## src/rtl/bram_arbiter_pkg.sv

```systemverilog
// bram_arbiter_pkg: request record, arbiter states and bram window bounds shared by the arbiter.
package bram_arbiter_pkg;
  localparam logic [31:0] bram_base_addr = 32'h0000_0000;
  localparam logic [31:0] bram_top_addr  = 32'h0010_0000;
  typedef struct packed {
    logic        instr;
    logic [31:0] addr;
    logic [31:0] wdata;
    logic [3:0]  wstrb;
  } mem_req_t;
  localparam int REQ_W = $bits(mem_req_t);
  typedef enum logic [2:0] {IDLE, BUSY_I, BUSY_D, LOCAL_I, LOCAL_D} arb_state_t;
  // Offset compare keeps a zero base from degenerating into a constant test.
  function automatic logic in_window(logic [31:0] addr, logic [31:0] base, logic [31:0] top);
    return (addr - base) < (top - base);
  endfunction
endpackage

```

## src/rtl/bram_arbiter_slot.sv

```systemverilog
// bram_arbiter_slot: one-deep request capture register with pending bit.
module bram_arbiter_slot import bram_arbiter_pkg::*; (
  input  logic             clock,
  input  logic             reset,
  input  logic             valid,
  input  logic [REQ_W-1:0] req,
  input  logic             clear,
  output logic             pending,
  output logic [REQ_W-1:0] req_q
);
  always_ff @(posedge clock or posedge reset) begin
    if (reset) begin
      pending <= 1'b0;
      req_q   <= '0;
    end else if (valid && (!pending || clear)) begin
      pending <= 1'b1;
      req_q   <= req;
    end else if (clear) begin
      pending <= 1'b0;
    end
  end
  a_one_outstanding: assert property (@(posedge clock) disable iff (reset) !(valid && pending && !clear))
    else $error("bram_arbiter_slot: request while slot pending, ignored");
endmodule

```

## src/rtl/bram_arbiter.sv

```systemverilog
// bram_arbiter: shares the bram port between instruction fetch (I) and load/store (D).
// Define BRAM_ARBITER_ROUND_ROBIN_EN for round-robin instead of fixed D-over-I priority.
module bram_arbiter import bram_arbiter_pkg::*; #(
  parameter logic [31:0] BRAM_BASE = bram_base_addr,
  parameter logic [31:0] BRAM_TOP  = bram_top_addr
) (
  input  logic        reset,
  input  logic        clock,
  input  logic        imem_valid,
  input  logic        imem_instr,
  input  logic [31:0] imem_addr,
  input  logic [31:0] imem_wdata,
  input  logic [3:0]  imem_wstrb,
  output logic [31:0] imem_rdata,
  output logic        imem_ready,
  input  logic        dmem_valid,
  input  logic        dmem_instr,
  input  logic [31:0] dmem_addr,
  input  logic [31:0] dmem_wdata,
  input  logic [3:0]  dmem_wstrb,
  output logic [31:0] dmem_rdata,
  output logic        dmem_ready,
  output logic        memory_valid,
  output logic        memory_instr,
  output logic [31:0] memory_addr,
  output logic [31:0] memory_wdata,
  output logic [3:0]  memory_wstrb,
  input  logic [31:0] memory_rdata,
  input  logic        memory_ready
);
  arb_state_t       state, state_n;
  mem_req_t         mreq, live_i, live_d, sel_i, sel_d, win;
  logic [REQ_W-1:0] q_i, q_d;
  logic             pend_i, pend_d, done_i, done_d, busy, free;
  logic             elig_i, elig_d, prefer_d, pick_d, grant, in_range;
  assign live_i = {imem_instr, imem_addr, imem_wdata, imem_wstrb};
  assign live_d = {dmem_instr, dmem_addr, dmem_wdata, dmem_wstrb};
  bram_arbiter_slot u_slot_i (.clock, .reset, .valid(imem_valid), .req(live_i), .clear(done_i), .pending(pend_i), .req_q(q_i));
  bram_arbiter_slot u_slot_d (.clock, .reset, .valid(dmem_valid), .req(live_d), .clear(done_d), .pending(pend_d), .req_q(q_d));
  // A completing transaction frees the port in the same cycle, so the next grant needs no idle bubble.
  always_comb begin
    busy       = state == BUSY_I || state == BUSY_D;
    done_i     = (state == BUSY_I && memory_ready) || state == LOCAL_I;
    done_d     = (state == BUSY_D && memory_ready) || state == LOCAL_D;
    imem_ready = done_i;
    dmem_ready = done_d;
    imem_rdata = (state == BUSY_I && memory_ready) ? memory_rdata : '0;
    dmem_rdata = (state == BUSY_D && memory_ready) ? memory_rdata : '0;
    free       = state == IDLE || (busy && memory_ready);
    elig_i     = (pend_i && !done_i) || imem_valid;
    elig_d     = (pend_d && !done_d) || dmem_valid;
    sel_i      = (pend_i && !done_i) ? mem_req_t'(q_i) : live_i;
    sel_d      = (pend_d && !done_d) ? mem_req_t'(q_d) : live_d;
    pick_d     = elig_d && (!elig_i || prefer_d);
    grant      = free && (elig_i || elig_d);
    win        = pick_d ? sel_d : sel_i;
    in_range   = in_window(win.addr, BRAM_BASE, BRAM_TOP);
    state_n    = grant ? (pick_d ? (in_range ? BUSY_D : LOCAL_D) : (in_range ? BUSY_I : LOCAL_I))
               : (free || state == LOCAL_I || state == LOCAL_D) ? IDLE : state;
  end
  always_ff @(posedge clock or posedge reset) begin
    if (reset) begin
      state        <= IDLE;
      memory_valid <= 1'b0;
      mreq         <= '0;
    end else begin
      state        <= state_n;
      memory_valid <= grant && in_range;
      if (grant && in_range) mreq <= win;
    end
  end
`ifdef BRAM_ARBITER_ROUND_ROBIN_EN
  always_ff @(posedge clock or posedge reset) begin
    if (reset) prefer_d <= 1'b1;
    else if (grant) prefer_d <= !pick_d;
  end
`else
  assign prefer_d = 1'b1;
`endif
  assign memory_instr = mreq.instr;
  assign memory_addr  = mreq.addr;
  assign memory_wdata = mreq.wdata;
  assign memory_wstrb = mreq.wstrb;
  a_spurious_ready: assert property (@(posedge clock) disable iff (reset) !(memory_ready && !busy))
    else $warning("bram_arbiter: memory_ready with no transaction outstanding, discarded");
endmodule

```

## config.mk

```make
export PLATFORM = asap7
export DESIGN_NAME = bram_arbiter
export DESIGN_NICKNAME = d
export VERILOG_FILES = /design/src/rtl/bram_arbiter_pkg.sv /design/src/rtl/bram_arbiter_slot.sv /design/src/rtl/bram_arbiter.sv
export SDC_FILE = /design/constraint.sdc
export NUM_CORES = 1
export LEC_CHECK = 0
export ABC_AREA = 0
export BUFFER_PORTS_ARGS = -buffer_cell BUFx2_ASAP7_75t_R
export CORE_MARGIN = 1
export CORE_UTILIZATION = 50
export CORNER = TC
export CTS_BUF_LIST = BUFx16f_ASAP7_75t_R
export DETAILED_ROUTE_END_ITERATION = 12
export PLACE_DENSITY_LB_ADDON = 0.15
export REMOVE_ABC_BUFFERS = 1
export SYNTH_ARGS = -nofsm -noshare
export SYNTH_HDL_FRONTEND = slang
export SYNTH_SLANG_ARGS = --single-unit
```

## constraint.sdc

```tcl
# times in ps, capacitances in fF
create_clock -name clock -period 600 [get_ports clock]
set_input_delay 30 -clock clock [delete_from_list [all_inputs] [get_ports clock]]
set_output_delay 30 -clock clock [all_outputs]
set_load 2 [all_outputs]
```

**After elaboration in Yosys (flattened, before gate mapping)**

Index checks and enable logic that the tools add are counted.

- Bits in read-only memories: 0
- Logic and storage cells: 57
- Bits in registers: 213
- Memories: 0
- Memory bits (writable): 0
- Bits in latches: 0

- Reduce and logical (&&, ||, !) cells: 28
- Shifts and indexed selects: 0
- Add/subtract/negate cells: 0
- Order comparisons: 1
- Multipliers: 0
- Equality and inequality tests: 4
- Div/mod/pow operators: 0
- Bitwise operators: 0
- Muxes and demuxes: 14

Operators with widths:

| cell | number |
|---|---|
| $mux W69 | 3 |
| $mux W32 | 2 |
| $lt A32 B21 Y1 const B | 1 |
| $mux W3 | 4 |
| $logic_or A1 B1 Y1 | 11 |
| $logic_and A1 B1 Y1 | 9 |
| $eq A3 B2 Y1 const B | 2 |
| $reduce_bool A2 Y1 | 3 |
| $logic_not A1 Y1 | 4 |
| $mux W1 | 4 |
| $eq A3 B1 Y1 const B | 1 |
| $eq A3 B3 Y1 const B | 1 |
| $logic_not A3 Y1 | 1 |
| $mux W2 | 1 |

**Logic depth before layout (Yosys ltp)**

Gate-level depths: netlist of run 1.

- Word-level depth: 11
- Gate-level depth with buffers: 10
- Gate-level depth less buffers: 7

**Cells and area by module**

A second synthesis of run 1 with hierarchy kept.

- Cells, all modules: 1352
- Area, all modules: 190.021 um^2

Modules (own cells, without submodules):

| module | area an instance (um^2) | seq. area each (um^2) | instances | cells an instance |
|---|---|---|---|---|
| bram_arbiter | 100.471 | 27.673 | 1 | 756 |
| bram_arbiter_slot | 44.775 | 26.536 | 2 | 298 |

**Worst setup path after synthesis of run 1**

OpenSTA, ideal clock, no wires.

- Kind: flip-flop to flip-flop
- From: register state[1]
- To: register mreq, in the netlist memory_instr
- Buffers on the path: 4
- Arrival time: 337.3 ps
- Path slack: 240.3 ps
- Clock period less this slack: 359.7 ps
- Library setup time: 22.4 ps
- Stages on the path, launching flop included: 11
- Path through: DFFASRHQNx1 -> INVx2 -> AND4x1 -> BUFx3 -> OA31x2 -> AND3x1 -> BUFx3 -> NOR3x2 -> BUFx3 -> BUFx4f -> AOI21x1

- Word-level cells in the longest chain between the ends: 9

RTL lines:

| item | RTL line | source |
|---|---|---|
| start, declared | bram_arbiter.sv:31 | `arb_state_t state, state_n;` |
| start signal, assigned | bram_arbiter.sv:67 | `state <= state_n;` |
| $eq A3 B1 Y1 / $eq A3 B2 Y1 (equally long branches) | bram_arbiter.sv:42, bram_arbiter.sv:43, bram_arbiter.sv:44 |  |
| $logic_and A1 B1 Y1 (on tied branches) | bram_arbiter.sv:43, bram_arbiter.sv:44 |  |
| $logic_or A1 B1 Y1 (on tied branches) | bram_arbiter.sv:43, bram_arbiter.sv:44 |  |
| $logic_not A1 Y1 (on tied branches) | - |  |
| $logic_and A1 B1 Y1 (on tied branches) | - |  |
| $mux W69 (tied with other cells) | bram_arbiter.sv:52 | `sel_i = (pend_i && !done_i) ? mem_req_t'(q_i) : live_i;` |
| $mux W69 / $logic_or A1 B1 Y1 (equally long branches) | bram_arbiter.sv:56, bram_arbiter.sv:55 |  |
| $lt A32 B21 Y1 / $logic_and A1 B1 Y1 (equally long branches) | bram_arbiter_pkg.sv:15, bram_arbiter.sv:55 |  |
| $logic_and A1 B1 Y1 | bram_arbiter.sv:69 | `if (grant && in_range) mreq <= win;` |
| end signal, assigned | bram_arbiter.sv:69 |  |
| end, declared | bram_arbiter.sv:32 | `mem_req_t mreq, live_i, live_d, sel_i, sel_d, win;` |

Parallel ways exist; a longest one is shown, timed or not.
A chain may end at the register's enable or synchronous reset.

**Worst setup path after layout of run 1**

- From: register state[1]
- To: register mreq, in the netlist memory_wdata[8]

The elaborated chain is that of the path after synthesis.

==> summary.md, run 1 <==
| Metric | Value |
|---|---|
| Pin count of the biggest net entering global routing | `90` |
| Period Utilization, post-route | `0.757` |
| Die Width | `just over 20 µm` |
| Final number of setup-violating endpoints | `0` |
| M3 WL | `a little over 2000 µm` |
| Post-Synthesis Cells | `about 1200` |
| M4 routed WL | `between 500 and 600 µm` |
| Cell repeated most along the worst path | `OA31x2` |
| Diode count | `0` |
| Core area | `between 300 and 400 µm²` |
| Row count | `69` |
| Failing checks | `negative hold slack` |
| Fin util | `0.645` |
| Max Fclk | `roughly 2.2 GHz` |
| Worst Setup End Kind | `register` |
| Hold Slack | `-1.16 ps` |
| Worst-path fanout max | `57` |
| Clock Path Buffers | `3` |
| Max IR drop VDD | `about 5.6 mV` |
| Root Buffer | `BUFx16f` |
| Leak pwr | `160 nW` |
| Reg2Reg Setup Slack | `approximately 150 ps` |
| H-tree level count | `1` |
| Layout area overhead | `27.8%` |
| CTS buffer count | `14` |
| CTS tree | `done` |
| First-pass GRT wire length | `between 6000 and 7000 µm` |
| Nets | `approximately 2000` |
| Hold Fails Final Rpt | `2` |
| Fin Setup TNS | `0 ps` |
| Slew headroom | `0.221` |
| Critical path data arrival time | `511 ps` |
| RSZ-0062 raised after global routing | `false` |
| Top Metal Used | `M5` |
| Setup Crit Path Kind | `register to register` |
| Worst skew pair latency | `between 60 and 70 ps` |
| FF+latch count, synth | `between 200 and 250` |
| Initial Util | `0.505` |
| Vias | `~14000` |
| M2 wire length | `1490 µm` |
| Max-cap violations | `0` |
| Worst slew pin tran | `roughly 250 ps` |
| # IOs | `between 300 and 400` |
| Clock-pin transition on the worst setup and hold timing paths | `roughly 17 ps` |
| Die area | `~430 µm²` |
| Slowest stage delay, CP | `102 ps` |
| Port Buf Inserts | `between 300 and 400` |
| Area of the multi-input gates | `between 70 and 80 µm²` |
| CTS sink count | `213` |
| Routed Antenna Nets | `0` |
| DRC errors left | `0` |
| Final slew viol count | `0` |
| Routability cong. | `0.586` |
| CP Launch Type | `register` |
| Post-DP HPWL | `2780 µm` |
| DRT Pass-1 Iters | `4` |
| Critical-path cell list | `INVx2, AND4x1, OA31x2, AND3x1, BUFx3, OA31x2, AOI21x1` |
| Crit path required time | `approximately 660 ps` |
| Drt initial violations | `320` |
| Netlist cell types | `30` |
| Slowest CP cell | `BUFx3` |
| Status | `finished with violations` |
| Worst Hold Class | `primary input to asynchronous set/reset pin` |
| Minimum clock period | `454 ps` |
| GRT Util Overall | `0.118` |
| Top FF cell, synth | `DFFASRHQNx1` |
| Cell area after synthesis | `between 150 and 200 µm²` |
| FF+latch area | `~80 µm²` |
| Quantity of gates resized following cts | `0` |
| Number of global-route vias before repair | `approximately 14000` |
| Synthesized area per cell | `between 0.1 and 0.15 µm²` |
| Cell Pwr Density | `around 11000 mW/mm²` |
| Wire length per cell | `2.14 µm` |
| Clk_skew | `between 6 and 7 ps` |
| Congestion Overflow GR | `0` |
| Drt via density | `6.98` |
| Synthesis Warnings | `1` |
| Post-Route WL | `about 4200 µm` |
| Post-synthesis async set-or-reset flop share | `1.00` |
| Die span in y | `20.7 µm` |
| Layout fillers | `between 1500 and 2000` |
| Share of cells above drive strength 1 | `0.498` |
| Seq/Total Area, Yosys | `0.460` |
==> what timing repair did <==
action	CTS	global route
setup buffers	0	0
hold buffers	165	2
endpoints found under the hold margin	140	2
==> critical path, delay by kind of cell, from the launching register on <==
family	cells	cell delay, ps
flops	1	82
simple gates	2	90
buf+inv	2	125
compound gates	3	123
==> placed cells by master (no fill, tap or decap), types with 19 or more instances in the layout <==
cell / count
OA21x2: 195
BUFx3: 19
OA31x2: 60
TIEHIx1: 213
INVx1: 193
NAND2x1: 141
OR3x1: 60
AOI21x1: 59
OA222x2: 57
DFFASRHQNx1: 213
BUFx2: 477
AND2x2: 66
==> sequential cells by signal, indices dropped and copies added, names as in the netlist <==
register,cells
memory_addr,32
memory_instr,1
memory_valid,1
memory_wdata,32
memory_wstrb,4
state,3
u_slot_d.pending,1
u_slot_d.req_q,69
u_slot_i.pending,1
u_slot_i.req_q,69
==> stage by stage <==
step / std cells / power (mW) / setup WS [ps] / area [µm²] / hold WS [ps]
finish: 1974 / 2.56 / 146 / 225 / -1.16
global route: 1974 / 2.66 / 138 / 225 / 0.100
CTS: 1972 / 2.57 / 157 / 224 / 0.0240
detailed placement: 1784 / 2.22 / 161 / 207 / 58.6
global placement: 1784 / 2.21 / 173 / 207 / 58.6
floorplan: 1309 / 2.02 / -532 / 177 / 38.5
==> cell usage after synthesis, types with 2 or more instances <==
cell,instances,area share
AND3x1,2,0.0010
OR3x1,60,0.030
OA31x2,60,0.075
AO32x1,3,0.0020
AOI21x1,59,0.039
NAND3x1,3,0.0027
AO21x1,4,0.0020
DFFASRHQNx1,213,0.46
AND2x2,66,0.033
NAND2x1,141,0.070
AO211x2,2,0.0027
INVx1,195,0.049
BUFx3,12,0.0060
AND4x1,8,0.0046
OA222x2,57,0.057
BUFx2,86,0.036
OR4x1,6,0.0035
OA21x2,195,0.11
NOR2x1,13,0.0065
==> metal layers <==
layer / up-vias / GRT usage
M2: 7540 / 0.270
M4: 169 / 0.0343
M7: - / 0
M1: 5075 / -
M6: 0 / 0
M5: 0 / 0.0269
M3: 999 / 0.248
==> worst paths after layout <==
kind / start / endpoint / cells after the start
min reg2reg: memory_addr[20] / memory_addr[20] / 1
max: state[1] / memory_wdata[8] / 7
min in group clock: dmem_addr[2] / u_slot_d.req_q[38] / 3
max reg2reg: state[1] / memory_wdata[8] / 7
min: reset / u_slot_i.req_q[19] / 2
max in group asynchronous: reset / memory_valid / 3
==> final cells by class <==
type	instances	area share
Clock buffer	15	0.0214
Clock inverter	8	0.00227
Inverter	196	0.0386
Multi-Input combinational cell	687	0.351
Sequential cell	213	0.360
Tap cell	138	0.0179
Tie cell	213	0.0415
Timing Repair Buffer	504	0.167
==> kinds of logic (layout without fill, tap and decap cells) <==
logic type	count (synthesis)	in the layout	synth area share
compound gates	384	384	0.294
simple gates	303	303	0.155
buf+inv	295	723	0.0912
flops	213	213	0.460
other cells	1	213	0.000249
==> power by group <==
group | total [mW] | switching, mW | leakage, nW | internal, mW
sequential | 0.828 | 0.127 | 40.2 | 0.701
combinational | 1.41 | 0.691 | 112 | 0.717
clock | 0.329 | 0.152 | 8.16 | 0.177
total | 2.56 | 0.971 | 160 | 1.59
Note: power is estimated with default switching activity, not from simulation.
==> run 2: changes to the inputs <==
==> constraint.sdc (replaced) <==
# times in ps, capacitances in fF
create_clock -name clock -period 400 [get_ports clock]
set_input_delay 20 -clock clock [delete_from_list [all_inputs] [get_ports clock]]
set_output_delay 20 -clock clock [all_outputs]
set_load 2 [all_outputs]
==> summary.md, run 2 (synthesized netlist as in run 1, its figures left out) <==
| Metric | Value |
|---|---|
| Status | `complete, no violations` |
| Cell Pwr Density | `16700 mW/mm² (+46%)` |
| Nets | `2119 (+5.7%)` |
| Combinational share of power | `0.553 (+0.004)` |
| Leak pwr | `171 nW (+6.9%)` |
| DRT Pass-1 Iters | `6 (+2)` |
| Post-CTS Setup Inserts | `0 (unchanged)` |
| Most frequent cells in the layout | `BUFx2, DFFASRHQNx1, TIEHIx1, OA21x2, INVx1` |
| Post-DP HPWL | `2810 µm (+1.1%)` |
| Period Utilization, post-route | `0.977 (+0.220)` |
| Drt via density | `6.87 (-1.6%)` |
| Root Buffer | `BUFx16f` |
| Worst Hold Class | `primary input to register` |
| RSZ-0062 raised after global routing | `false` |
| Max IR drop VDD | `7.38 mV (+31%)` |
| CTS buffer count | `14 (unchanged)` |
| Hold buffers post-CTS | `281 (+70%)` |
| Clk_skew | `6.41 ps (-0.0225 ps)` |
| Number of global-route vias before repair | `13800 (+1.8%)` |
| Switching share of power | `0.378 (about the same)` |
| Fin Setup TNS | `0 ps (unchanged)` |
| CTS sink count | `213 (unchanged)` |
| M3 WL | `2110 µm (+2.1%)` |
| Port Buf Inserts | `310 (unchanged)` |
| Clock-pin transition on the worst setup and hold timing paths | `19 ps (+2 ps)` |
| Top Metal Used | `M5` |
| Congestion Overflow GR | `0 (unchanged)` |
| Max-cap violations | `0 (unchanged)` |
| Routability cong. | `0.592 (+1.1%)` |
| Worst-path fanout max | `57 (unchanged)` |
| Core area | `348 µm² (unchanged)` |
| CP Launch Type | `register` |
| Reg power frac | `0.318 (-0.005)` |
| Setup Crit Path Kind | `register to register` |
| Top Registers | `u_slot_d.req_q (69), u_slot_i.req_q (69)` |
| Crit path required time | `457 ps (-200 ps)` |
| Row count | `69 (unchanged)` |
| M2 wire length | `1520 µm (+2.5%)` |
| CTS tree | `done` |
| # IOs | `311 (unchanged)` |
| M4 routed WL | `533 µm (+4.5%)` |
| GRT Util Overall | `0.120 (+0.00203)` |
| Post-Route WL | `4360 µm (+3.2%)` |
| Routed Antenna Nets | `0 (unchanged)` |
| Clock Path Buffers | `3 (unchanged)` |
| Critical path data arrival time | `448 ps (-63 ps)` |
| Wire length per cell | `2.09 µm (-2.5%)` |
| Slew headroom | `0.477 (+0.256)` |
| Die span in y | `20.7 µm (unchanged)` |
| Quantity of gates resized following cts | `0 (unchanged)` |
| Die area | `430 µm² (unchanged)` |
| Worst skew pair latency | `68 ps (about the same)` |
| Share of cells above drive strength 1 | `0.528 (+0.0304)` |
| Final number of setup-violating endpoints | `0 (unchanged)` |
| Minimum clock period | `391 ps (-63.3 ps)` |
| Diode count | `0 (unchanged)` |
| Max Fclk | `2.56 GHz (+16%)` |
| Clk pwr share | `0.129 (about the same)` |
| Worst slew pin tran | `167 ps (-82.0 ps)` |
| Worst Setup End Kind | `register` |
| Initial Util | `0.505 (unchanged)` |
| Final worst slack | `9.32 ps (-137 ps)` |
| Most common cell after layout, fill and taps aside | `BUFx2` |
| Die Width | `20.7 µm (unchanged)` |
| Switching power | `1.48 mW (+52%)` |
| Layout area overhead | `33.3%` |
| H-tree level count | `1 (unchanged)` |
| Pre-CTS setup slack | `23.3 ps (-138 ps)` |
| Hold Fails Final Rpt | `0 (-2)` |
| Final slew viol count | `0 (unchanged)` |
| Pin count of the biggest net entering global routing | `97 (+7.8%)` |
| First-pass GRT wire length | `6870 µm (+2.1%)` |
| Internal power | `2.43 mW (+52%)` |
| Drt initial violations | `227 (-29%)` |
| Vias | `14400 (+4.2%)` |
| DRC errors left | `0 (unchanged)` |
[run 2: per-stage QoR]
stage / util / instance area (µm²) / hold WS, ps / power [mW] / std cells
detailed placement: 0.598 / 208 / 48.7 / 3.36 / 1785
CTS: 0.673 / 234 / 5.55 / 3.90 / 2090
global placement: 0.598 / 208 / 48.5 / 3.33 / 1785
global route: 0.673 / 234 / 4.48 / 4.02 / 2090
finish: 0.673 / 234 / 6.13 / 3.90 / 2090
floorplan: - / 177 / 28.5 / 2.97 / 1309
[run 2: layer usage]
layer,GRT usage,up-vias
M3,0.246,1031
M4,0.0347,206
M7,0,-
M2,0.276,7818
M5,0.0337,0
M6,0,0
M1,-,5306
[run 2: final cells by class]
class	count	area, µm²
clock buffer	15	4.81
multi-input combinational	687	78.8
timing repair buffer	619	47.2
fill	1778	114
clock inverter	9	0.656
tap	138	4.02
tie	213	9.32
inverter	196	8.66
sequential	213	80.7
[run 2: critical path, cell delays in order, from the launching register on]
cell and delay (ps):
DFFASRHQNx1 83, INVx2 22, AND4x1 48, OA31x2 48, AO211x2 42, BUFx6f 62, OA31x2 50, AOI21x1 10
[run 2: final timing paths]
path | cells after the start | start | slack, ps | end
min reg2reg | 1 | memory_addr[26] | 60 | memory_addr[26]
min in group asynchronous | 4 | reset | 9 | u_slot_i.req_q[19]
min | 4 | imem_wdata[10] | 6 | u_slot_i.req_q[14]
max reg2reg | 7 | state[1] | 9 | memory_wdata[8]
max | 7 | state[1] | 9 | memory_wdata[8]
max in group asynchronous | 5 | reset | 265 | u_slot_d.req_q[11]
[run 2: power by group through the flow]
stage	clock (mW)	sequential, mW	combinational (mW)
floorplan	0	1.24	1.73
global placement	0	1.25	2.09
detailed placement	0	1.25	2.10
CTS	0.506	1.24	2.16
global route	0.522	1.26	2.25
finish	0.502	1.24	2.16
==> run 3: changes to the inputs <==
--- a/config.mk
+++ b/config.mk
@@ -8,7 +8,7 @@
 export ABC_AREA = 0
 export BUFFER_PORTS_ARGS = -buffer_cell BUFx2_ASAP7_75t_R
 export CORE_MARGIN = 1
-export CORE_UTILIZATION = 50
+export CORE_UTILIZATION = 51
 export CORNER = TC
 export CTS_BUF_LIST = BUFx16f_ASAP7_75t_R
 export DETAILED_ROUTE_END_ITERATION = 12
@@ -16,4 +16,6 @@
 export REMOVE_ABC_BUFFERS = 1
 export SYNTH_ARGS = -nofsm -noshare
 export SYNTH_HDL_FRONTEND = slang
+export SYNTH_HIERARCHICAL = 1
+export SYNTH_MINIMUM_KEEP_SIZE = 0
 export SYNTH_SLANG_ARGS = --single-unit
==> summary.md, run 3 <==
| Metric | Value |
|---|---|
| CTS buffer count | `14 (unchanged)` |
| Slowest stage delay, CP | `79 ps (-3 ps)` |
| Root Buffer | `BUFx16f` |
| Die Width | `21.3 µm (+2.7%)` |
| Reg2Reg Setup Slack | `-0.8 ps (-10 ps)` |
| Total Power | `3.91 mW (+0.20%)` |
| Pre-CTS setup slack | `25.2 ps (+1.83 ps)` |
| Top FF cell, synth | `DFFASRHQNx1` |
| First-pass GRT wire length | `7430 µm (+8.2%)` |
| Leak pwr | `178 nW (+3.9%)` |
| Failing checks | `negative setup slack` |
| Placed Instance Area | `219 µm² (+5.2%)` |
| Final worst slack | `-0.794 ps (-10.1 ps)` |
| Hold Slack | `7.21 ps (+1.08 ps)` |
| Share of the synthesized area in the top cell type | `0.425 (-0.0347)` |
| WP buf/inv | `3 (+1)` |
| Placed cell count | `1934 (+8.3%)` |
| Drt initial violations | `386 (+70%)` |
| CTS sink count | `213 (unchanged)` |
| Status | `finished with violations` |
| Clock-pin transition on the worst setup and hold timing paths | `17 ps (-2 ps)` |
| Nets | `2262 (+6.7%)` |
| Synthesis Warnings | `34 (+33)` |
| Slew headroom | `0.226 (-0.251)` |
| FF+latch count, synth | `213 (unchanged)` |
| M3 WL | `2390 µm (+13%)` |
| Congestion Overflow GR | `0 (unchanged)` |
| Period Utilization, post-route | `1.00 (+0.0253)` |
| # IOs | `311 (unchanged)` |
| CP top delay family | `buffers and inverters` |
| Area of the multi-input gates | `88.4 µm² (+12%)` |
| Critical-path cell list | `INVx1, AO32x1, BUFx3, OAI21x1, BUFx10, NAND2x1, OA21x2` |
| Post-synth top cells | `INVx1, DFFASRHQNx1, OA21x2, NAND2x1, AND2x2` |
| Most frequent cells in the layout | `BUFx2, INVx1, DFFASRHQNx1, TIEHIx1, OA21x2` |
| Final number of setup-violating endpoints | `3 (+3)` |
| Clock Path Buffers | `3 (unchanged)` |
| Core area | `369 µm² (+5.9%)` |
| Top post-synthesis cells by area | `DFFASRHQNx1, OA21x2, OA31x2` |
| Reg-to-Reg Start | `state[1]` |
| Worst-path fanout max | `76 (+33%)` |
| Worst Setup End Kind | `register` |
| Post-synthesis async set-or-reset flop share | `1.00 (unchanged)` |
| DRT Pass-1 Iters | `4 (-2)` |
| Max Fclk | `2.50 GHz (-2.5%)` |
| RSZ-0062 raised after global routing | `false` |
| Pin count of the biggest net entering global routing | `78 (-20%)` |
| Post-Synthesis Cells | `1352 (+13%)` |
| FF-to-FF End | `u_slot_d/req_q[1]` |
| Worst skew pair latency | `69 ps (about the same)` |
| Drt via density | `6.87 (about the same)` |
| Post-DP HPWL | `3170 µm (+13%)` |
| Cell with the most instances after synthesis | `INVx1` |
| Diode count | `0 (unchanged)` |
| Routability cong. | `0.605 (+2.2%)` |
| CP Launch Type | `register` |
| Post-Route WL | `4800 µm (+10%)` |
| GRT Util Overall | `0.125 (+0.00445)` |
| Wire length per cell | `2.15 µm (+2.9%)` |
| Clk_skew | `7.38 ps (+0.966 ps)` |
| Slowest CP cell | `DFFASRHQNx1` |
| Cell area after synthesis | `190 µm² (+8.2%)` |
| M2 wire length | `1710 µm (+12%)` |
| Critical path data arrival time | `447 ps (about the same)` |
| Synthesized area per cell | `0.141 µm² (-4.3%)` |
| Vias | `15400 (+7.1%)` |
| FF+latch area | `80.7 µm² (unchanged)` |
| Port Buf Inserts | `310 (unchanged)` |
| Max-cap violations | `0 (unchanged)` |
| Row count | `71 (+2.9%)` |
| Seq/Total Area, Yosys | `0.425 (-0.0347)` |
| Final non-filler cell total | `2237 (+7.0%)` |
| DRC errors left | `0 (unchanged)` |
| Cell Pwr Density | `16000 mW/mm² (-4.1%)` |
| Share of cells above drive strength 1 | `0.469 (-0.0594)` |
| Minimum clock period | `401 ps (+10.1 ps)` |
| Crit path required time | `446 ps (-11 ps)` |
| M4 routed WL | `496 µm (-6.9%)` |
| Worst slew pin tran | `248 ps (+80.4 ps)` |
| Netlist cell types | `31 (+3.3%)` |
| Max IR drop VDD | `9.41 mV (+27%)` |
| Final slew viol count | `0 (unchanged)` |
| Layout fillers | `1960 (+10%)` |
| Setup Crit Path Kind | `register to register` |
| Hold Fails Final Rpt | `0 (unchanged)` |
| CTS tree | `done` |
| Final instance area | `245 µm² (+4.5%)` |
| Top Registers | `u_slot_d/req_q (69), u_slot_i/req_q (69)` |
| Fin util | `0.664 (-0.00864)` |
| Post-CTS Setup Inserts | `0 (unchanged)` |
| Initial Util | `0.516 (+0.0110)` |
| Number of global-route vias before repair | `14300 (+3.2%)` |
| Die span in y | `21.3 µm (+2.7%)` |
| Reg2reg path depth | `7 (unchanged)` |
| Worst Hold Class | `primary input to asynchronous set/reset pin` |
| H-tree level count | `1 (unchanged)` |
| Most common cell after layout, fill and taps aside | `BUFx2` |
| Die area | `454 µm² (+5.5%)` |
| Fin Setup TNS | `-1.43 ps (-1.43 ps)` |
| Layout area overhead | `28.8%` |
| Routed Antenna Nets | `0 (unchanged)` |
| Post-synth top area cell | `DFFASRHQNx1` |
[run 3: how the worst max path moves through the flow]
| stage | cells after the start | end | slack, ps | start |
|---|---|---|---|---|
| 2_1_floorplan | 6 | memory_addr[0] | -624 | state[1] |
| 3_3_place_gp | 8 | memory_addr[9] | 31 | state[0] |
| 3_5_place_dp | 8 | memory_wdata[5] | 25 | state[0] |
| 4_1_cts | 8 | memory_wdata[5] | 23 | state[1] |
| 5_1_grt | 8 | memory_wdata[17] | 1 | state[2] |
| 6_report | 7 | u_slot_d/req_q[1] | -0.8 | state[1] |
[run 3: worst register-to-register path: cells and delay by family (launching register included)]
| kind | cells | stage delay, ps |
|---|---|---|
| simple gates | 1 | 117 |
| compound gates | 3 | 90 |
| buf+inv | 3 | 94 |
| flops | 1 | 79 |
[run 3: what timing repair did]
| item | 4_1_cts | 5_1_grt |
|---|---|---|
| hold endpoints to repair | 237 | 0 |
| hold buffers | 279 | 0 |
| setup endpoints to repair | 0 | 17 |
| resized for setup | 0 | 2 |
[run 3: cell type report]
| class | instances | area share |
|---|---|---|
| inverters | 223 | 0.0401 |
| well taps | 142 | 0.0169 |
| clock inverters | 9 | 0.00197 |
| clock buffers | 15 | 0.0197 |
| repair buffers | 617 | 0.192 |
| tie cells | 213 | 0.0381 |
| flip-flops and latches | 213 | 0.330 |
| multi-input cells | 805 | 0.361 |
[run 3: cell families (layout without fill, tap and decap cells)]
family | Yosys count | in the layout | share of synthesized area
and+or+nand+nor | 414 | 414 | 0.197
buffers and inverters | 331 | 864 | 0.109
DFF | 213 | 213 | 0.425
AOI/OAI and AO/OA | 391 | 391 | 0.268
other | 3 | 213 | 0.000691
[run 3: metal layers]
| metal | GRT usage | part of all wire |
|---|---|---|
| M2 | 0.292 | 0.36 |
| M3 | 0.260 | 0.50 |
| M4 | 0.0269 | 0.10 |
| M5 | 0.0310 | 0.042 |
| M6 | 0 | 0.00062 |
| M7 | 0 | 0 |
[run 3: power by group]
group          total, mW  switching (mW)  internal [mW]
Clock              0.493           0.228          0.264
Combinational       2.14            1.09           1.05
Sequential          1.28           0.213           1.07
